This run uses the IHP SG13G2 PDK with a modified .lib file. The gates' delay, capacitance and power values were changed, so the results differ from those of the original IHP SG13G2. The other PDK files (.lef, .gds, wire RC) are unchanged.

--- src/rtl/lsu_pkg.sv ---
// Shared types for the load/store unit: access size encodings, FSM states
// and the alignment predicate used when LSU_ALIGN_CHECK_EN is defined.
package lsu_pkg;

    typedef enum logic [1:0] {
        SizeByte = 2'b00,
        SizeHalf = 2'b01,
        SizeWord = 2'b10,
        SizeRsvd = 2'b11
    } lsu_size_e;

    typedef enum logic [1:0] {
        StIdle  = 2'b00,
        StRead  = 2'b01,
        StWrite = 2'b10,
        StResp  = 2'b11
    } lsu_state_e;

    // True when an access of the given size is not naturally aligned.
    function automatic logic is_misaligned(lsu_size_e size, logic [1:0] addr_lo);
        logic mis;
        mis = 1'b0;
        case (size)
            SizeHalf: mis = addr_lo[0];
            SizeWord: mis = (addr_lo != 2'b00);
            default:  mis = 1'b0;
        endcase
        return mis;
    endfunction

endpackage

--- src/rtl/lsu_data_align.sv ---
// Combinational data path of the load/store unit: merges store data into the
// previously read word and extracts/extends load data from the read buffer.
module lsu_data_align
    import lsu_pkg::*;
(
    input  logic [1:0]  size,
    input  logic        is_unsigned,
    input  logic [31:0] rd_buf,
    input  logic [31:0] wdata,
    output logic [31:0] store_data,
    output logic [31:0] load_data
);

    logic byte_sign;
    logic half_sign;

    assign byte_sign = ~is_unsigned & rd_buf[7];
    assign half_sign = ~is_unsigned & rd_buf[15];

    // Sub-word stores keep the untouched upper bytes of the read buffer.
    always_comb begin
        store_data = wdata;
        load_data  = rd_buf;
        case (size)
            SizeByte: begin
                store_data = {rd_buf[31:8], wdata[7:0]};
                load_data  = {{24{byte_sign}}, rd_buf[7:0]};
            end
            SizeHalf: begin
                store_data = {rd_buf[31:16], wdata[15:0]};
                load_data  = {{16{half_sign}}, rd_buf[15:0]};
            end
            default: begin
                store_data = wdata;
                load_data  = rd_buf;
            end
        endcase
    end

endmodule

--- src/rtl/load_store_unit.sv ---
// Load/store unit: accepts one byte/half/word request at a time, performs a
// read-modify-write for sub-word stores and returns one response per request.
// Optional feature: define LSU_ALIGN_CHECK_EN to reject misaligned half/word
// accesses with resp_err=1 and no memory access.
module load_store_unit
    import lsu_pkg::*;
#(
    parameter int unsigned ADDR_W = 32
) (
    input  logic              clk,
    input  logic              rst_n,
    input  logic              req_valid,
    output logic              req_ready,
    input  logic              req_we,
    input  logic [1:0]        req_size,
    input  logic              req_unsigned,
    input  logic [ADDR_W-1:0] req_addr,
    input  logic [31:0]       req_wdata,
    output logic              resp_valid,
    input  logic              resp_ready,
    output logic [31:0]       resp_rdata,
    output logic              resp_err,
    output logic [ADDR_W-1:0] mem_addr,
    output logic [31:0]       mem_wdata,
    output logic              mem_we,
    input  logic [31:0]       mem_rdata
);

    lsu_state_e        state_q, state_d;
    logic [ADDR_W-1:0] addr_q, addr_d;
    lsu_size_e         size_q, size_d;
    logic              we_q, we_d;
    logic              uns_q, uns_d;
    logic [31:0]       wdata_q, wdata_d;
    logic              err_q, err_d;
    logic [31:0]       rbuf_q, rbuf_d;

    lsu_size_e   req_size_e;
    logic        accept;
    logic        reject;
    logic [31:0] load_data;

    assign req_size_e = lsu_size_e'(req_size);
    assign accept     = req_valid && (state_q == StIdle);

    // Decide whether an incoming request is rejected without memory access.
    always_comb begin
        reject = (req_size_e == SizeRsvd);
`ifdef LSU_ALIGN_CHECK_EN
        reject = reject | is_misaligned(req_size_e, req_addr[1:0]);
`endif
    end

    // FSM state register.
    always_ff @(posedge clk or negedge rst_n) begin
        if (!rst_n) begin
            state_q <= StIdle;
        end else begin
            state_q <= state_d;
        end
    end

    // FSM next-state logic.
    always_comb begin
        state_d = state_q;
        case (state_q)
            StIdle: begin
                if (accept) begin
                    if (reject) begin
                        state_d = StResp;
                    end else if (req_we && (req_size_e == SizeWord)) begin
                        state_d = StWrite;
                    end else begin
                        state_d = StRead;
                    end
                end
            end
            StRead:  state_d = we_q ? StWrite : StResp;
            StWrite: state_d = StResp;
            StResp:  state_d = resp_ready ? StIdle : StResp;
            default: state_d = StIdle;
        endcase
    end

    // Request capture and read buffer registers.
    always_ff @(posedge clk or negedge rst_n) begin
        if (!rst_n) begin
            addr_q  <= '0;
            size_q  <= SizeByte;
            we_q    <= 1'b0;
            uns_q   <= 1'b0;
            wdata_q <= '0;
            err_q   <= 1'b0;
            rbuf_q  <= '0;
        end else begin
            addr_q  <= addr_d;
            size_q  <= size_d;
            we_q    <= we_d;
            uns_q   <= uns_d;
            wdata_q <= wdata_d;
            err_q   <= err_d;
            rbuf_q  <= rbuf_d;
        end
    end

    // Capture the request on acceptance; latch memory data while reading.
    always_comb begin
        addr_d  = addr_q;
        size_d  = size_q;
        we_d    = we_q;
        uns_d   = uns_q;
        wdata_d = wdata_q;
        err_d   = err_q;
        rbuf_d  = rbuf_q;
        if (accept) begin
            addr_d  = req_addr;
            size_d  = req_size_e;
            we_d    = req_we;
            uns_d   = req_unsigned;
            wdata_d = req_wdata;
            err_d   = reject;
        end
        if (state_q == StRead) begin
            rbuf_d = mem_rdata;
        end
    end

    lsu_data_align u_data_align (
        .size        (size_q),
        .is_unsigned (uns_q),
        .rd_buf      (rbuf_q),
        .wdata       (wdata_q),
        .store_data  (mem_wdata),
        .load_data   (load_data)
    );

    // FSM outputs; response data is forced to zero for stores and rejects.
    always_comb begin
        req_ready  = (state_q == StIdle);
        resp_valid = (state_q == StResp);
        mem_we     = (state_q == StWrite);
        mem_addr   = addr_q;
        resp_err   = resp_valid & err_q;
        resp_rdata = (resp_valid && !we_q && !err_q) ? load_data : 32'h0;
    end

endmodule

--- config.mk ---
export PLATFORM = ihp-sg13g2
export DESIGN_NAME = load_store_unit
export DESIGN_NICKNAME = d
export VERILOG_FILES = /design/src/rtl/lsu_pkg.sv /design/src/rtl/lsu_data_align.sv /design/src/rtl/load_store_unit.sv
export SDC_FILE = /design/constraint.sdc
export NUM_CORES = 1
export LEC_CHECK = 0
export BUFFER_PORTS_ARGS = -buffer_cell sg13g2_buf_1
export CAP_MARGIN = 5
export CORE_UTILIZATION = 45
export CTS_CLUSTER_DIAMETER = 60
export DETAILED_ROUTE_END_ITERATION = 7
export LIB_FILES = /design/modified/sg13g2_stdcell_typ_1p20V_25C.lib
export PLACE_DENSITY = 0.78
export SLEW_MARGIN = 20
export SYNTH_ARGS = -nofsm -noshare
export SYNTH_HDL_FRONTEND = slang
export SYNTH_SLANG_ARGS = --single-unit
export TNS_END_PERCENT = 1
--- constraint.sdc ---
create_clock -name clk -period 0.8 [get_ports clk]
set_input_delay 0 -clock clk [delete_from_list [all_inputs] [get_ports clk]]
set_output_delay 0 -clock clk [all_outputs]
set_load 0.05 [all_outputs]
--- ihp-sg13g2_excerpts/config.mk ---
# Some lines of ihp-sg13g2/config.mk
# The design's config.mk overrides what is set with ?=.
export DONT_USE_CELLS += \
sg13g2_lgcp_1 \
sg13g2_sighold \
sg13g2_slgcp_1 \
sg13g2_dfrbp_2
export MIN_ROUTING_LAYER    ?= Metal2
export MAX_ROUTING_LAYER    ?= Metal5
--- ihp-sg13g2_excerpts/tech.lef ---
# Some lines of ihp-sg13g2/lef/sg13g2_tech.lef
LAYER Metal1
  TYPE ROUTING ;
  DIRECTION HORIZONTAL ;
  PITCH 0.42 ;
  WIDTH 0.16 ;
END Metal1
LAYER Metal2
  TYPE ROUTING ;
  DIRECTION VERTICAL ;
  PITCH 0.48 ;
  WIDTH 0.20 ;
END Metal2
LAYER Metal3
  TYPE ROUTING ;
  DIRECTION HORIZONTAL ;
  PITCH 0.42 ;
  WIDTH 0.20 ;
END Metal3
LAYER Metal4
  TYPE ROUTING ;
  DIRECTION VERTICAL ;
  PITCH 0.48 ;
  WIDTH 0.20 ;
END Metal4
LAYER Metal5
  TYPE ROUTING ;
  DIRECTION HORIZONTAL ;
  PITCH 0.42 ;
  WIDTH 0.20 ;
END Metal5
# Some lines of ihp-sg13g2/lef/sg13g2_stdcell.lef
SITE CoreSite
  CLASS CORE ;
  SIZE 0.48 BY 3.78 ;
END CoreSite
--- ihp-sg13g2_excerpts/setRC.tcl ---
# Some lines of ihp-sg13g2/setRC.tcl
# kohm/um and pF/um, for estimates until the routed wires are extracted.
set_layer_rc -layer Metal2 -resistance 2.53519E-03 -capacitance 1.69121E-04
set_layer_rc -layer Metal3 -resistance 1.54329E-03 -capacitance 1.82832E-04
set_layer_rc -layer Metal4 -resistance 6.31424E-04 -capacitance 1.66454E-04
set_layer_rc -layer Metal5 -resistance 6.84051E-04 -capacitance 8.57431E-05
set_wire_rc -signal -resistance 2.07259E-03 -capacitance 1.73072E-04
set_wire_rc -clock -resistance 2.48603E-03 -capacitance 1.44812E-04
--- ihp-sg13g2_excerpts/modified/cells.lib ---
/* Modified .lib (not the original IHP SG13G2 values) */
/* An excerpt, not the whole library; the values are the modified ones that the flow read. Cells:
   for some kinds of gate, the type with the most instances after synthesis of the first run. Some
   cells of the worst setup path after layout of the first run are included. Some of that path's
   arcs have their delay table, with only the index points near the path's slews and loads. Of an
   arc's conditions, only those that set its delay on the path are kept. The other tables are
   samples, cut to their first index points. Everything else is left out. */
/* /design/modified/sg13g2_stdcell_typ_1p20V_25C.lib (modified) */
library (sg13g2_stdcell_typ_1p20V_25C) {
  delay_model : table_lookup;
  capacitive_load_unit (1,pf);
  leakage_power_unit : "1pW";
  time_unit : "1ns";
  voltage_unit : "1V";
  nom_voltage : 1.2;
  power_lut_template (POWER_7x7ds1) {
    variable_1 : input_transition_time;
    variable_2 : total_output_net_capacitance;
  }
  lu_table_template (TIMING_DELAY_7x7ds1) {
    variable_1 : input_net_transition;
    variable_2 : total_output_net_capacitance;
  }
  power_lut_template (passive_POWER_7x1ds1) {
    variable_1 : input_transition_time;
  }
  cell (sg13g2_a21oi_1) {
    area : 9.072;
    cell_leakage_power : 121.346;
    pin (Y) {
      direction : "output";
      function : "!((A1*A2)+B1)";
      timing () {
        related_pin : "A1";
        timing_sense : negative_unate;
        timing_type : combinational;
        cell_rise (TIMING_DELAY_7x7ds1) {
          index_1 ("0.0186, 0.0966, 0.174");
          index_2 ("0.001, 0.0234");
          values ( \
            "0.0309607, 0.117944", \
            "0.0479475, 0.139367", \
            "0.0572462, 0.157378" \
          );
        }
      }
      internal_power () {
        related_pin : "B1";
        rise_power (POWER_7x7ds1) {
          index_1 ("0.0186, 0.0966");
          index_2 ("0.001, 0.0234");
          values ( \
            "0.00189611, 0.00227442", \
            "0.00184585, 0.00206401" \
          );
        }
      }
    }
    pin (A1) {
      direction : "input";
      capacitance : 0.00277281;
    }
    pin (A2) {
      direction : "input";
      capacitance : 0.00280553;
    }
    pin (B1) {
      direction : "input";
      capacitance : 0.00264803;
    }
  }
  cell (sg13g2_and2_1) {
    area : 9.072;
    cell_leakage_power : 200.911;
    pin (X) {
      direction : "output";
      function : "(A*B)";
      timing () {
        related_pin : "A";
        timing_sense : positive_unate;
        timing_type : combinational;
        cell_rise (TIMING_DELAY_7x7ds1) {
          index_1 ("0.0186, 0.0966, 0.174");
          index_2 ("0.001, 0.0234, 0.039");
          values ( \
            "0.0490601, 0.0999607, 0.132301", \
            "0.0728805, 0.124501, 0.156785", \
            "0.0885121, 0.140744, 0.173196" \
          );
        }
      }
    }
    pin (A) {
      direction : "input";
      capacitance : 0.00254256;
    }
    pin (B) {
      direction : "input";
      capacitance : 0.00253612;
    }
  }
  cell (sg13g2_buf_1) {
    area : 7.2576;
    cell_leakage_power : 126.865;
    pin (X) {
      direction : "output";
      function : "A";
      timing () {
        related_pin : "A";
        timing_sense : positive_unate;
        timing_type : combinational;
        cell_fall (TIMING_DELAY_7x7ds1) {
          index_1 ("0.0966, 0.174");
          index_2 ("0.001, 0.0234");
          values ( \
            "0.0444503, 0.0739107", \
            "0.0548189, 0.0850013" \
          );
        }
      }
    }
    pin (A) {
      direction : "input";
      capacitance : 0.00264817;
    }
  }
  cell (sg13g2_dfrbpq_1) {
    area : 48.9888;
    cell_leakage_power : 730.038;
    pin (Q) {
      direction : "output";
      function : "IQ";
      timing () {
        related_pin : "CLK";
        timing_sense : non_unate;
        timing_type : rising_edge;
        cell_fall (TIMING_DELAY_7x7ds1) {
          index_1 ("0.0186, 0.0966, 0.174");
          index_2 ("0.001, 0.0234");
          values ( \
            "0.0817711, 0.110833", \
            "0.101704, 0.130832", \
            "0.115104, 0.144217" \
          );
        }
      }
    }
    pin (CLK) {
      direction : "input";
      capacitance : 0.00290816;
      internal_power () {
        rise_power (passive_POWER_7x1ds1) {
          index_1 ("0.0186, 0.0966");
          values ( \
            "0.0102735, 0.00991427" \
          );
        }
      }
    }
    pin (D) {
      direction : "input";
      capacitance : 0.0014906;
    }
    pin (RESET_B) {
      direction : "input";
      capacitance : 0.00534099;
    }
    ff (IQ,IQN) {
      clear : "RESET_B'";
      clocked_on : "CLK";
      next_state : "D";
    }
  }
  cell (sg13g2_inv_1) {
    area : 5.4432;
    cell_leakage_power : 56.0728;
    pin (Y) {
      direction : "output";
      function : "!(A)";
      timing () {
        related_pin : "A";
        timing_sense : negative_unate;
        timing_type : combinational;
        cell_rise (TIMING_DELAY_7x7ds1) {
          index_1 ("0.0186, 0.0966, 0.174");
          index_2 ("0.001, 0.0234");
          values ( \
            "0.0152179, 0.0628237", \
            "0.0294767, 0.0942605", \
            "0.0365999, 0.119162" \
          );
        }
      }
    }
    pin (A) {
      direction : "input";
      capacitance : 0.00252336;
    }
  }
  cell (sg13g2_mux2_1) {
    area : 18.144;
    cell_leakage_power : 270.973;
    pin (X) {
      direction : "output";
      function : "(!S*A0)+(S*A1)";
      timing () {
        related_pin : "S";
        timing_sense : negative_unate;
        timing_type : combinational;
        when : "(A0 * !A1)";
        cell_rise (TIMING_DELAY_7x7ds1) {
          index_1 ("0.0186, 0.0966");
          index_2 ("0.001, 0.0234, 0.039");
          values ( \
            "0.0982277, 0.157083, 0.194214", \
            "0.126534, 0.185478, 0.22262" \
          );
        }
      }
      internal_power () {
        related_pin : "S";
        rise_power (POWER_7x7ds1) {
          index_1 ("0.0186, 0.0966");
          index_2 ("0.001, 0.0234");
          values ( \
            "0.00780602, 0.00813334", \
            "0.00772747, 0.00803819" \
          );
        }
      }
    }
    pin (A0) {
      direction : "input";
      capacitance : 0.0025303;
    }
    pin (A1) {
      direction : "input";
      capacitance : 0.002625;
    }
    pin (S) {
      direction : "input";
      capacitance : 0.00459578;
    }
  }
  cell (sg13g2_nand2_1) {
    area : 7.2576;
    cell_leakage_power : 83.683;
    pin (Y) {
      direction : "output";
      function : "!(A*B)";
    }
    pin (A) {
      direction : "input";
      capacitance : 0.00253962;
    }
    pin (B) {
      direction : "input";
      capacitance : 0.00262075;
    }
  }
  cell (sg13g2_nand2_2) {
    area : 10.8864;
    pin (Y) {
      direction : "output";
      function : "!(A*B)";
      timing () {
        related_pin : "A";
        timing_sense : negative_unate;
        timing_type : combinational;
        cell_fall (TIMING_DELAY_7x7ds1) {
          index_1 ("0.0186, 0.0966, 0.174");
          index_2 ("0.0468, 0.078");
          values ( \
            "0.116923, 0.177436", \
            "0.154595, 0.215844", \
            "0.187317, 0.252323" \
          );
        }
      }
    }
    pin (A) {
      direction : "input";
      capacitance : 0.00492063;
    }
    pin (B) {
      direction : "input";
      capacitance : 0.00502755;
    }
  }
  cell (sg13g2_nor2_2) {
    area : 10.8864;
    cell_leakage_power : 189.082;
    pin (Y) {
      direction : "output";
      function : "!(A+B)";
      timing () {
        related_pin : "A";
        timing_sense : negative_unate;
        timing_type : combinational;
        cell_rise (TIMING_DELAY_7x7ds1) {
          index_1 ("0.0186, 0.0966, 0.174");
          index_2 ("0.001, 0.0234, 0.039");
          values ( \
            "0.0263944, 0.071156, 0.101545", \
            "0.0420278, 0.0917217, 0.122644", \
            "0.0499756, 0.107689, 0.140415" \
          );
        }
      }
    }
    pin (A) {
      direction : "input";
      capacitance : 0.00661578;
    }
    pin (B) {
      direction : "input";
      capacitance : 0.00638892;
    }
  }
  cell (sg13g2_o21ai_1) {
    area : 9.072;
    cell_leakage_power : 188.694;
    pin (Y) {
      direction : "output";
      function : "!((A1+A2)*B1)";
      timing () {
        related_pin : "A1";
        timing_sense : negative_unate;
        timing_type : combinational;
        cell_rise (TIMING_DELAY_7x7ds1) {
          index_1 ("0.0186, 0.0966, 0.174");
          index_2 ("0.001, 0.0234");
          values ( \
            "0.0501311, 0.16772", \
            "0.0715112, 0.192024", \
            "0.085413, 0.212824" \
          );
        }
      }
    }
    pin (A1) {
      direction : "input";
      capacitance : 0.0032704;
    }
    pin (A2) {
      direction : "input";
      capacitance : 0.00324038;
    }
    pin (B1) {
      direction : "input";
      capacitance : 0.00311334;
    }
  }
  cell (sg13g2_or3_1) {
    area : 12.7008;
    cell_leakage_power : 193.858;
    pin (X) {
      direction : "output";
      function : "(A+B+C)";
      timing () {
        related_pin : "A";
        timing_sense : positive_unate;
        timing_type : combinational;
        cell_rise (TIMING_DELAY_7x7ds1) {
          index_1 ("0.0186, 0.0966");
          index_2 ("0.001, 0.0234");
          values ( \
            "0.0574552, 0.117655", \
            "0.0938434, 0.154395" \
          );
        }
      }
    }
    pin (A) {
      direction : "input";
      capacitance : 0.00241263;
    }
    pin (B) {
      direction : "input";
      capacitance : 0.0023507;
    }
    pin (C) {
      direction : "input";
      capacitance : 0.00223486;
    }
  }
}
(results with the modified .lib)
* The excerpt's cells in the synthesized netlist of the first run
** Instances and area
- mux2_1 :: number 127, area of all instances 2304.3 um2
- dfrbpq_1 :: number 103, area of all instances 5045.8 um2
- nand2_1 :: number 28, area of all instances 203.2 um2
- a21oi_1 :: number 24, area of all instances 217.7 um2
- buf_1 :: number 14, area of all instances 101.6 um2
- and2_1 :: number 11, area of all instances 99.8 um2
- nor2_2 :: number 2, area of all instances 21.8 um2
- o21ai_1 :: number 2, area of all instances 18.1 um2
- or3_1 :: number 1, area of all instances 12.7 um2
- inv_1 :: number 1, area of all instances 5.4 um2
- types not in the excerpt (10) :: number 24, area of all instances 319.3 um2
- total :: number 337, area of all instances 8349.8 um2

* Cell delays on the worst setup path of the routed design of the first run
Loads are pin plus wire capacitance. Wire resistance can move a delay away from a plain table lookup.
** Launch
- Kind :: register -> output
- Launch clock arrival :: 0.1718 ns
** Arc by arc
- dfrbpq_1 :: pins CLK -> Q, edges rise -> fall, wire delay to the input 0.0000 ns, input transition 0.0171 ns, fanout 5, load capacitance 0.0225 pF, cell delay 0.1092 ns, output arrival 0.2810 ns
- mux2_1 :: pins S -> X, edges fall -> rise, wire delay to the input 0.0001 ns, input transition 0.0405 ns, fanout 1, load capacitance 0.0068 pF, cell delay 0.1214 ns, output arrival 0.4026 ns
- nand2_2 :: pins A -> Y, edges rise -> fall, wire delay to the input 0.0001 ns, input transition 0.0383 ns, fanout 8, load capacitance 0.0483 pF, cell delay 0.1286 ns, output arrival 0.5313 ns
- buf_1 :: pins A -> X, edges fall -> fall, wire delay to the input 0.0011 ns, input transition 0.1377 ns, fanout 4, load capacitance 0.0159 pF, cell delay 0.0698 ns, output arrival 0.6022 ns
- a21oi_1 :: pins A1 -> Y, edges fall -> rise, wire delay to the input 0.0000 ns, input transition 0.0311 ns, fanout 1, load capacitance 0.0115 pF, cell delay 0.0747 ns, output arrival 0.6769 ns
- buf_4 :: pins A -> X, edges rise -> rise, wire delay to the input 0.0002 ns, input transition 0.0780 ns, fanout 1, load capacitance 0.0588 pF, cell delay 0.0770 ns, output arrival 0.7542 ns
** End of the path
- Arrival time :: 0.7561 ns
- Data required time :: 0.8000 ns
- Slack :: 0.0439 ns

(results with the modified .lib)
==> impl_table.tex, run 1 <==
\begin{tabular}{lr}
\hline
Metric & Value \\
\hline
\multicolumn{2}{l}{\textbf{STA}} \\
\quad Final-report hold violation count & 0 \\
\quad Clock Skew & 4.057 ps \\
\quad Pins over their fanout limit & 1 \\
\quad Final setup slack of the worst path & $\sim$44 ps \\
\quad Final clock period utilization by the worst path & 94.51\% \\
\quad Tightest Pin Transition & between 150 and 200 ps \\
\quad Setup repair after global routing missed its margin & yes \\
\quad Final setup viols & 0 \\
\quad Clock period minus worst slack & 756.1 ps \\
\quad Worst slew slack as a fraction of its limit & 93.68\% \\
\quad Final max-slew violation count & 0 \\
\quad Highest achievable clock rate & between 1 and 1.5 GHz \\
\multicolumn{2}{l}{\textbf{Logic synthesis}} \\
\quad Cell with the most instances after synthesis & sg13g2\_mux2\_1 \\
\quad Synth cell count leaders & sg13g2\_mux2\_1, sg13g2\_dfrbpq\_1, sg13g2\_nand2\_1 \\
\quad Sequential cell area fraction in the yosys report & 60.43\% \\
\quad Mean instance size in the synthesized netlist & 24.78 um2 \\
\quad Number of register bits inferred by synthesis & 103 \\
\quad Nets in the synthesized netlist & 441 \\
\quad Post-synth cell types & 20 \\
\quad Top cell type's share of synthesized area & 60.43\% \\
\quad Number of synthesis warnings & 1 \\
\quad Leading area contributor after synthesis & sg13g2\_dfrbpq\_1 \\
\quad Cells after Synth & 337 \\
\quad Top post-synthesis cells by area & sg13g2\_dfrbpq\_1, sg13g2\_mux2\_1, sg13g2\_a21oi\_1 \\
\quad Synth Flop Type & sg13g2\_dfrbpq\_1 \\
\quad Mapped Area & between 8000 and 9000 um2 \\
\multicolumn{2}{l}{\textbf{Placed design}} \\
\quad Routability Congestion & approximately 0.6 \\
\quad IO buf count & 203 \\
\quad Detailed placer's ending HPWL & 14.85 mm \\
\quad Setup Slack @ Placement & 120.5 ps \\
\multicolumn{2}{l}{\textbf{Floorplan}} \\
\quad Site row count & 35 \\
\quad Die Area & 29310 um2 \\
\quad Number of top-level pins & 204 \\
\quad Number of tap cells added at floorplan & 0 \\
\quad Core box area & between 15000 and 20000 um2 \\
\quad Die extent in x & 171.2 um \\
\quad Die boundary height & 171.2 um \\
\quad Effective utilization at floorplan & 46.46\% \\
\multicolumn{2}{l}{\textbf{CTS}} \\
\quad Maximum level of the CTS H-tree & 4 \\
\quad TritonCTS clock tree & built \\
\quad Clock latency on the worst-skew pair & 170 ps \\
\quad CTS sink cnt & 103 \\
\quad CTS buffer count & 17 \\
\quad Clock input transition at the sequential cells of the worst setup and hold paths & 20 ps \\
\quad Deepest clock path buffer count & 2 \\
\quad Root cell of the clock tree & sg13g2\_buf\_4 \\
\multicolumn{2}{l}{\textbf{Routing}} \\
\quad DRC violation count after routing & 0 \\
\quad Initial DRC count & about 220 \\
\quad Final wirelength & 21.14 mm \\
\quad Vias after detailed routing & 3878 \\
\quad Antenna-violating nets left & 0 \\
\quad Average wire per cell in the routed design & 30.51 um \\
\quad Total iterations of the first detailed-routing run & 4 \\
\quad Vias/cell & between 5 and 6 \\
\multicolumn{2}{l}{\textbf{GRT}} \\
\quad Global-route wire length before repair & 31.46 mm \\
\quad GRT Resource Usage Total & 9.795\% \\
\quad Pin count of the biggest net entering global routing & 17 \\
\quad Sum of overflow across all layers after global routing & 0 \\
\quad Initial antenna violation count & 0 \\
\quad Vias in the first global route & between 4000 and 5000 \\
\multicolumn{2}{l}{\textbf{Power}} \\
\quad Power density over the cells & 1911 nW/um2 \\
\quad Static leakage & 734.8 nW \\
\quad Highest ir drop seen on vdd & 17790 uV \\
\multicolumn{2}{l}{\textbf{Layout}} \\
\quad Count of inserted antenna diode cells & 0 \\
\quad Relative area change from synthesis to final layout & 48.78\% \\
\quad Post-layout util & 69.13\% \\
\quad Net count, final & 790 \\
\quad Fraction of layout cells with a size suffix above 1 & 10.97\% \\
\multicolumn{2}{l}{\textbf{Setup path}} \\
\quad Critical path capture point type & primary output \\
\quad Category of the critical setup timing path & reg2out \\
\quad Crit-path slowest cell & sg13g2\_nand2\_2 \\
\quad Worst path bufs/invs & 2 \\
\quad Critical Path Start Type & flip-flop \\
\quad Chain of cells forming the critical path & mux2\_1 > nand2\_2 > buf\_1 > a21oi\_1 > buf\_4 \\
\quad Max stage delay on crit path & 130 ps \\
\quad Reg-to-reg setup timing slack & 160 ps \\
\quad Crit path DAT & $\sim$760 ps \\
\quad Req. time, crit path & 800 ps \\
\quad Category of cells accounting for the largest share of critical-path delay & buffers and inverters \\
\quad Worst-path fanout max & 8 \\
\multicolumn{2}{l}{\textbf{Flow run}} \\
\quad Max Cap Violations & 0 \\
\multicolumn{2}{l}{\textbf{Run status}} \\
\quad Status & finished with violations \\
\quad Violated checks & fanout limit \\
\multicolumn{2}{l}{\textbf{Worst hold path}} \\
\quad Min-delay worst type & in2reg \\
\hline
\end{tabular}
-- registers in the layout, summed over array words and instances, names as in the netlist --
| signal | cells |
|---|---|
| err_q | 1 |
| mem_addr | 32 |
| we_q | 1 |
| state_q | 2 |
| uns_q | 1 |
| rbuf_q | 32 |
| size_q | 2 |
| wdata_q | 32 |
-- final cells by class --
| cell class | count | area (um2) |
|---|---|---|
| Clock buffer | 26 | 473.6 |
| Fill cell | 784 | 5548 |
| Multi-Input combinational cell | 203 | 2999 |
| Sequential cell | 103 | 5049 |
| Timing Repair Buffer | 360 | 3896 |
| Inverter | 1 | 5.443 |
-- path summary, 6_finish.rpt --
| path | cells after the start | from | end |
|---|---|---|---|
| max | 5 | size_q[0]$_DFFE_PN0P_ | resp_rdata[16] |
| min | 3 | mem_rdata[28] | rbuf_q[28]$_DFFE_PN0P_ |
| max reg2reg | 5 | state_q[0]$_DFFE_PN0P_ | mem_addr[26]$_DFFE_PN0P_ |
| min reg2reg | 1 | state_q[0]$_DFFE_PN0P_ | state_q[0]$_DFFE_PN0P_ |
| max in group asynchronous | 4 | rst_n | mem_addr[6]$_DFFE_PN0P_ |
| min in group asynchronous | 2 | rst_n | mem_addr[19]$_DFFE_PN0P_ |
-- metrics by stage --
| step | setup TNS [ps] | total power [mW] | area [um2] | instances | hold slack (ps) |
|---|---|---|---|---|---|
| 2_1_floorplan | 0 | 18.16 | 8350 | 337 | 45.61 |
| 6_report | 0 | 23.74 | 12420 | 693 | 130.8 |
| 4_1_cts | 0 | 23.65 | 12370 | 693 | 121.2 |
| 5_1_grt | -49.34 | 24.85 | 12420 | 693 | 117.6 |
| 3_3_place_gp | 0 | 20.56 | 10150 | 561 | 92.66 |
| 3_5_place_dp | 0 | 20.78 | 10150 | 561 | 90.09 |
-- worst register-to-register path, delay by kind of cell, from the launching register on --
kind	cells	stage delay [ps]
buffers and inverters	2	200
and+or+nand+nor	2	150
muxes	1	130
DFF	1	110
-- per-layer routing --
layer	GRT usage (%)	vias to the layer above	routed length, um
Metal5	0	-	13
Metal4	0.4658	2	641
Metal3	14.56	97	8642
Metal2	25.36	1814	11840
Metal1	-	1965	-
-- cell families after synthesis --
family | after synthesis | share of synthesized area (%)
flip-flops | 103 | 60.43
multiplexers | 127 | 27.60
buffers and inverters | 31 | 4.085
AND/OR/NAND/NOR | 48 | 4.802
AO/OA/AOI/OAI | 28 | 3.085
-- power breakdown --
group,internal [mW],switching [mW]
Combinational,3.53,6.95
Clock,1.15,1.31
Sequential,9.80,1.01
-- repair_timing --
action                     in CTS  in global routing
resized for setup               7                 19
hold buffers                  105                  0
setup buffers                   1                  0
hold endpoints to repair      104                  0
pin swaps                       1                  1
setup endpoints to repair      24                 31
-- cell usage in the layout, fill, tap and decap left out --
cell	count
sg13g2_buf_1	218
sg13g2_mux2_1	127
sg13g2_dlygate4sd3_1	105
sg13g2_dfrbpq_1	101
sg13g2_buf_8	33
sg13g2_nand2_1	26
sg13g2_buf_2	26
sg13g2_a21oi_1	19
sg13g2_and2_1	11
sg13g2_a21oi_2	5
sg13g2_buf_4	4
sg13g2_nor2_2	2
sg13g2_nor2b_1	2
sg13g2_nand2_2	2
sg13g2_o21ai_1	2
sg13g2_a22oi_1	2
sg13g2_dfrbpq_2	2
sg13g2_inv_1	1
sg13g2_nor2_1	1
sg13g2_or3_2	1
sg13g2_nand3b_1	1
sg13g2_or2_1	1
sg13g2_nor3_2	1
(Power assumes the default switching activity.)
==> run 2: changes to the inputs <==
--- a/config.mk
+++ b/config.mk
@@ -8,6 +8,7 @@
 export BUFFER_PORTS_ARGS = -buffer_cell sg13g2_buf_1
 export CAP_MARGIN = 5
 export CORE_UTILIZATION = 45
+export CTS_BUF_LIST = sg13g2_buf_8 sg13g2_buf_16
 export CTS_CLUSTER_DIAMETER = 60
 export DETAILED_ROUTE_END_ITERATION = 7
 export LIB_FILES = /design/modified/sg13g2_stdcell_typ_1p20V_25C.lib
(results with the modified .lib)
==> impl_table.tex, run 2 (synthesis gave the netlist of run 1 again) <==
\begin{tabular}{lr}
\hline
Metric & Value \\
\hline
\multicolumn{2}{l}{\textbf{Setup path}} \\
\quad Category of the critical setup timing path & reg2out \\
\quad Chain of cells forming the critical path & nand2\_2 > or3\_2 > buf\_4 > buf\_4 > a21oi\_1 > buf\_1 \\
\quad Worst R2R Start & state\_q[0]\$\_DFFE\_PN0P\_ \\
\quad Critical Path Start Type & flip-flop \\
\quad Worst-path fanout max & 8 \\
\quad Crit path DAT & 750 ps \\
\quad Critical path capture point type & primary output \\
\quad Critical path startpoint & state\_q[1]\$\_DFFE\_PN0P\_ \\
\quad CP most frequent cell & sg13g2\_buf\_4 \\
\quad Req. time, crit path & approximately 800 ps \\
\quad Max stage delay on crit path & roughly 160 ps \\
\quad Crit-path slowest cell & sg13g2\_or3\_2 \\
\multicolumn{2}{l}{\textbf{STA}} \\
\quad Tightest Pin Transition & 157.5 ps \\
\quad Clock period minus worst slack & roughly 750 ps \\
\quad Highest achievable clock rate & 1.328 GHz \\
\quad Clock Skew & $\sim$3.1 ps \\
\quad Final max-slew violation count & 0 \\
\quad Worst-case hold slack & 5.403 ps \\
\quad Pins over their fanout limit & 1 \\
\quad Setup Total Neg Slack & 0 ps \\
\quad Final-report hold violation count & 0 \\
\quad Final setup viols & 0 \\
\quad Final clock period utilization by the worst path & 94.13\% \\
\quad Worst slew slack as a fraction of its limit & 93.72\% \\
\multicolumn{2}{l}{\textbf{Placed design}} \\
\quad IO buf count & 203 \\
\quad Detailed placer's ending HPWL & 14.85 mm \\
\quad Routability Congestion & 0.5958 \\
\multicolumn{2}{l}{\textbf{Flow run}} \\
\quad Max Cap Violations & 0 \\
\multicolumn{2}{l}{\textbf{Power}} \\
\quad Static leakage & 724.5 nW \\
\quad Highest ir drop seen on vdd & $\sim$17000 uV \\
\quad Total power of the final layout & between 20 and 25 mW \\
\quad Power density over the cells & about 2000 nW/um2 \\
\multicolumn{2}{l}{\textbf{Layout}} \\
\quad Net count, final & 787 \\
\quad Leading cell type in the layout, fill and taps excluded & sg13g2\_buf\_1 \\
\quad Fraction of layout cells with a size suffix above 1 & 7.246\% \\
\quad Relative area change from synthesis to final layout & 51.48\% \\
\quad Post-layout util & a little over two thirds \\
\quad Highest-count cells in the layout ignoring fill and taps & sg13g2\_buf\_1, sg13g2\_mux2\_1, sg13g2\_dfrbpq\_1, sg13g2\_dlygate4sd3\_1, sg13g2\_nand2\_1 \\
\quad Count of inserted antenna diode cells & 0 \\
\multicolumn{2}{l}{\textbf{Routing}} \\
\quad Vias/cell & 5.567 \\
\quad DRC violation count after routing & 0 \\
\quad Average wire per cell in the routed design & 30.38 um \\
\quad Total iterations of the first detailed-routing run & 4 \\
\quad Antenna-violating nets left & 0 \\
\quad Initial DRC count & 158 \\
\quad Final wirelength & 20.96 mm \\
\quad Vias after detailed routing & 3841 \\
\multicolumn{2}{l}{\textbf{Floorplan}} \\
\quad Die extent in x & 171.2 um \\
\quad Die Area & 29310 um2 \\
\quad Site row count & 35 \\
\quad Effective utilization at floorplan & 46.46\% \\
\quad Number of tap cells added at floorplan & 0 \\
\quad Die boundary height & around 170 um \\
\quad Number of top-level pins & 204 \\
\quad Core box area & 17970 um2 \\
\multicolumn{2}{l}{\textbf{CTS}} \\
\quad CTS buffer count & 17 \\
\quad Clock input transition at the sequential cells of the worst setup and hold paths & 10 ps \\
\quad Deepest clock path buffer count & 2 \\
\quad Root cell of the clock tree & sg13g2\_buf\_8 \\
\quad Maximum level of the CTS H-tree & 4 \\
\quad CTS sink cnt & between 100 and 150 \\
\quad TritonCTS clock tree & built \\
\quad Clock latency on the worst-skew pair & 150 ps \\
\multicolumn{2}{l}{\textbf{GRT}} \\
\quad GRT Resource Usage Total & about a tenth \\
\quad Sum of overflow across all layers after global routing & 0 \\
\quad Global-route wire length before repair & 31.36 mm \\
\quad Pin count of the biggest net entering global routing & 17 \\
\quad Initial antenna violation count & 0 \\
\quad Vias in the first global route & roughly 4200 \\
\multicolumn{2}{l}{\textbf{Worst hold path}} \\
\quad Min-delay worst type & in2reg \\
\quad Startpoint of the worst hold path & req\_size[1] \\
\multicolumn{2}{l}{\textbf{Run status}} \\
\quad Status & finished with violations \\
\quad Violated checks & fanout limit \\
\hline
\end{tabular}
-- run 2: cell count changes in the layout (fill, tap and decap cells not counted), sizes merged --
cell,previous run,this run
buf,281,272
dlygate4sd3,105,102
inv,1,10
-- run 2: what timing repair did --
action,4_1_cts,5_1_grt
endpoints found under the hold margin,101,0
resized for setup,2,6
setup endpoints to repair,18,32
setup buffers,1,0
pin swaps,1,0
hold buffers,102,0
-- run 2: worst max-delay path, delay by kind of cell, from the launching register on --
family | cells | cell delay, ps
AOI/OAI and AO/OA | 1 | 40
DFF | 1 | 120
and+or+nand+nor | 2 | 230
buffers and inverters | 3 | 210
-- run 2: power by group --
group          switching, mW  internal, mW
sequential              1.02          9.80
clock                   1.61          2.01
combinational           6.89          3.46
-- run 2: area by class of cell --
class                   instances  area, um2
clock buffers                  17      749.3
clock inverters                 9      48.99
fillers                       750       5323
inverters                       1      5.443
multi-input cells             203       2977
flip-flops and latches        103       5046
repair buffers                357       3821
-- run 2: worst paths after layout --
check,to,slack (ps),cells after the start
max in group asynchronous,mem_addr[12]$_DFFE_PN0P_,540,3
worst max register to register,mem_addr[23]$_DFFE_PN0P_,120,5
worst max-delay path,resp_rdata[31],50,6
worst min-delay path,size_q[1]$_DFFE_PN0P_,5,2
worst min register to register,state_q[0]$_DFFE_PN0P_,180,1
min in group asynchronous,mem_addr[14]$_DFFE_PN0P_,20,1
-- run 2: stage by stage --
step | instances | setup slack [ps] | cell area [um2]
after floorplan | 337 | 174.4 | 8350
after global placement | 561 | 136.9 | 10150
after detailed placement | 561 | 120.5 | 10150
after CTS | 690 | 2.936 | 12630
after global routing | 690 | -0.5931 | 12650
final | 690 | 46.94 | 12650
-- run 2: metal layers --
metal / wire, um / share of wire, % / track usage, %
Metal2: 11950 / 57 / 25.67
Metal3: 8591 / 41 / 14.21
Metal4: 418 / 2.0 / 0.3261
Metal5: 2 / 0.0095 / 0
==> run 3: changes to the inputs <==
--- a/config.mk
+++ b/config.mk
@@ -6,13 +6,15 @@
 export NUM_CORES = 1
 export LEC_CHECK = 0
 export BUFFER_PORTS_ARGS = -buffer_cell sg13g2_buf_1
-export CAP_MARGIN = 5
-export CORE_UTILIZATION = 45
+export CAP_MARGIN = 10
+export CELL_PAD_IN_SITES_DETAIL_PLACEMENT = 0
+export CELL_PAD_IN_SITES_GLOBAL_PLACEMENT = 2
+export CORE_UTILIZATION = 30
 export CTS_BUF_LIST = sg13g2_buf_8 sg13g2_buf_16
 export CTS_CLUSTER_DIAMETER = 60
 export DETAILED_ROUTE_END_ITERATION = 7
 export LIB_FILES = /design/modified/sg13g2_stdcell_typ_1p20V_25C.lib
-export PLACE_DENSITY = 0.78
+export PLACE_DENSITY_LB_ADDON = 0.1
 export SLEW_MARGIN = 20
 export SYNTH_ARGS = -nofsm -noshare
 export SYNTH_HDL_FRONTEND = slang
(results with the modified .lib)
==> impl_table.tex, run 3 (synthesis gave the netlist of run 1 again) <==
\begin{tabular}{lr}
\hline
Metric & Value \\
\hline
\multicolumn{2}{l}{\textbf{Run status}} \\
\quad Status & finished with violations \\
\quad Violated checks & fanout limit \\
\multicolumn{2}{l}{\textbf{STA}} \\
\quad Tightest Pin Transition & 179.7 ps \\
\quad Final max-slew violation count & 0 \\
\quad Final setup viols & 0 \\
\quad Setup repair after global routing missed its margin & yes \\
\quad Worst slew slack as a fraction of its limit & 92.83\% \\
\quad Worst-case hold slack & between 100 and 150 ps \\
\quad Setup Total Neg Slack & 0 ps \\
\quad Final-report hold violation count & 0 \\
\quad Final setup slack of the worst path & 37.89 ps \\
\quad Clock period minus worst slack & 762.1 ps \\
\quad Clock Skew & around 2.4 ps \\
\quad Highest achievable clock rate & roughly 1.3 GHz \\
\quad Pins over their fanout limit & 1 \\
\quad Final clock period utilization by the worst path & 95.26\% \\
\multicolumn{2}{l}{\textbf{Routing}} \\
\quad Average wire per cell in the routed design & 30.06 um \\
\quad Vias after detailed routing & around 3600 \\
\quad Vias/cell & 5.266 \\
\quad DRC violation count after routing & 0 \\
\quad Initial DRC count & 106 \\
\quad Final wirelength & 20.71 mm \\
\quad Total iterations of the first detailed-routing run & 4 \\
\quad Antenna-violating nets left & 0 \\
\multicolumn{2}{l}{\textbf{Floorplan}} \\
\quad Die extent in x & $\sim$200 um \\
\quad Number of top-level pins & 204 \\
\quad Die boundary height & between 200 and 250 um \\
\quad Number of tap cells added at floorplan & 0 \\
\quad Core box area & 27070 um2 \\
\quad Die Area & 40740 um2 \\
\quad Effective utilization at floorplan & 30.84\% \\
\quad Site row count & 43 \\
\multicolumn{2}{l}{\textbf{CTS}} \\
\quad CTS buffer count & 17 \\
\quad Clock latency on the worst-skew pair & 160 ps \\
\quad Root cell of the clock tree & sg13g2\_buf\_8 \\
\quad TritonCTS clock tree & built \\
\quad Clock input transition at the sequential cells of the worst setup and hold paths & 10 ps \\
\quad Maximum level of the CTS H-tree & 4 \\
\quad Deepest clock path buffer count & 2 \\
\quad CTS sink cnt & 103 \\
\multicolumn{2}{l}{\textbf{Placed design}} \\
\quad IO buf count & 203 \\
\quad Routability Congestion & 0.5625 \\
\quad Post-placement cell count & 558 \\
\quad Placed instance area & 10240 um2 \\
\quad Setup Slack @ Placement & 130.9 ps \\
\quad Detailed placer's ending HPWL & between 15 and 20 mm \\
\multicolumn{2}{l}{\textbf{GRT}} \\
\quad GRT Resource Usage Total & 6.906\% \\
\quad Sum of overflow across all layers after global routing & 0 \\
\quad Pin count of the biggest net entering global routing & 17 \\
\quad Initial antenna violation count & 0 \\
\quad Vias in the first global route & 4269 \\
\quad Global-route wire length before repair & around 31 mm \\
\multicolumn{2}{l}{\textbf{Setup path}} \\
\quad Category of the critical setup timing path & reg2out \\
\quad Worst-path fanout max & 8 \\
\quad Endpoint of the lowest-slack register-to-register path & wdata\_q[26]\$\_DFFE\_PN0P\_ \\
\quad Critical path capture point type & primary output \\
\quad Critical Path Start Type & flip-flop \\
\quad Reg-to-reg setup timing slack & between 100 and 150 ps \\
\quad Crit path DAT & 760 ps \\
\quad Worst R2R Start & state\_q[0]\$\_DFFE\_PN0P\_ \\
\quad Req. time, crit path & 800 ps \\
\quad Logic depth of the worst register-to-register path & 6 \\
\multicolumn{2}{l}{\textbf{Layout}} \\
\quad Relative area change from synthesis to final layout & 52.93\% \\
\quad Highest-count cells in the layout ignoring fill and taps & sg13g2\_buf\_1, sg13g2\_mux2\_1, sg13g2\_dlygate4sd3\_1, sg13g2\_dfrbpq\_1, sg13g2\_nand2\_1 \\
\quad Count of inserted antenna diode cells & 0 \\
\quad Final cell area excluding filler cells & 12770 um2 \\
\quad Net count, final & 786 \\
\quad Leading cell type in the layout, fill and taps excluded & sg13g2\_buf\_1 \\
\quad Finished Layout Cells & 689 \\
\quad Fraction of layout cells with a size suffix above 1 & 8.853\% \\
\multicolumn{2}{l}{\textbf{Power}} \\
\quad Power density over the cells & a little under 2000 nW/um2 \\
\quad Highest ir drop seen on vdd & about 18000 uV \\
\quad Static leakage & 1733 nW \\
\multicolumn{2}{l}{\textbf{Flow run}} \\
\quad Max Cap Violations & 0 \\
\multicolumn{2}{l}{\textbf{Worst hold path}} \\
\quad Min-delay worst type & in2async \\
\hline
\end{tabular}
==> run 3: changes by cell type in the layout (fill, tap and decap cells not counted), sizes merged <==
cell         change
buf              -3
dlygate4sd3      +2
==> run 3: metal layers <==
layer | vias to the layer above | wire, um | share of wire, % | global-route usage (%)
Metal2 | 1652 | 10670 | 52 | 15.99
Metal5 | - | 0 | 0 | 0
Metal4 | 0 | 70 | 0.34 | 0.01082
Metal1 | 1959 | - | - | -
Metal3 | 17 | 9974 | 48 | 12.00
==> run 3: repair_timing <==
action | 4_1_cts | 5_1_grt
setup buffers | 1 | 0
hold buffers | 104 | 0
pin swaps | 1 | 0
cloned | 0 | 0
resized for setup | 4 | 3
endpoints found under the setup margin | 21 | 15
hold endpoints to repair | 104 | 0
==> run 3: cell type report <==
class,count,area [um2]
multi-input cells,203,2983
repair buffers,356,3937
inverters,1,5.443
clock buffers,17,749.3
flip-flops and latches,103,5046
clock inverters,9,48.99
fillers,1525,14300
==> run 3: worst max path at each step <==
stage	startpoint	to	slack (ps)	cells after the start
2_1_floorplan	state_q[1]$_DFFE_PN0P_	resp_rdata[11]	170	5
3_3_place_gp	state_q[1]$_DFFE_PN0P_	resp_rdata[23]	140	5
3_5_place_dp	state_q[1]$_DFFE_PN0P_	resp_rdata[23]	130	5
4_1_cts	size_q[1]$_DFFE_PN0P_	mem_wdata[29]	10	4
5_1_grt	state_q[1]$_DFFE_PN0P_	resp_rdata[24]	-7	6
6_report	state_q[1]$_DFFE_PN0P_	resp_rdata[27]	40	6
==> run 3: per-stage QoR <==
stage	power, mW	util [%]
after global routing	25.97	47.17
after floorplan	18.16	-
after detailed placement	21.01	37.81
after global placement	21.01	37.81
final	24.75	47.17
after CTS	25.04	47.13
==> run 3: power by group <==
| group | switching (mW) | internal (mW) |
|---|---|---|
| combinational | 6.79 | 3.56 |
| clock | 1.62 | 2.01 |
| sequential | 0.960 | 9.79 |
| total | 9.37 | 15.4 |
==> run 3: worst max-delay path, cell delays in order, from the launching register on <==
cell and delay (ps):
sg13g2_dfrbpq_1 120, sg13g2_nand2_2 70, sg13g2_or3_2 160, sg13g2_buf_4 50
sg13g2_buf_2 60, sg13g2_a21oi_1 80, sg13g2_buf_8 60
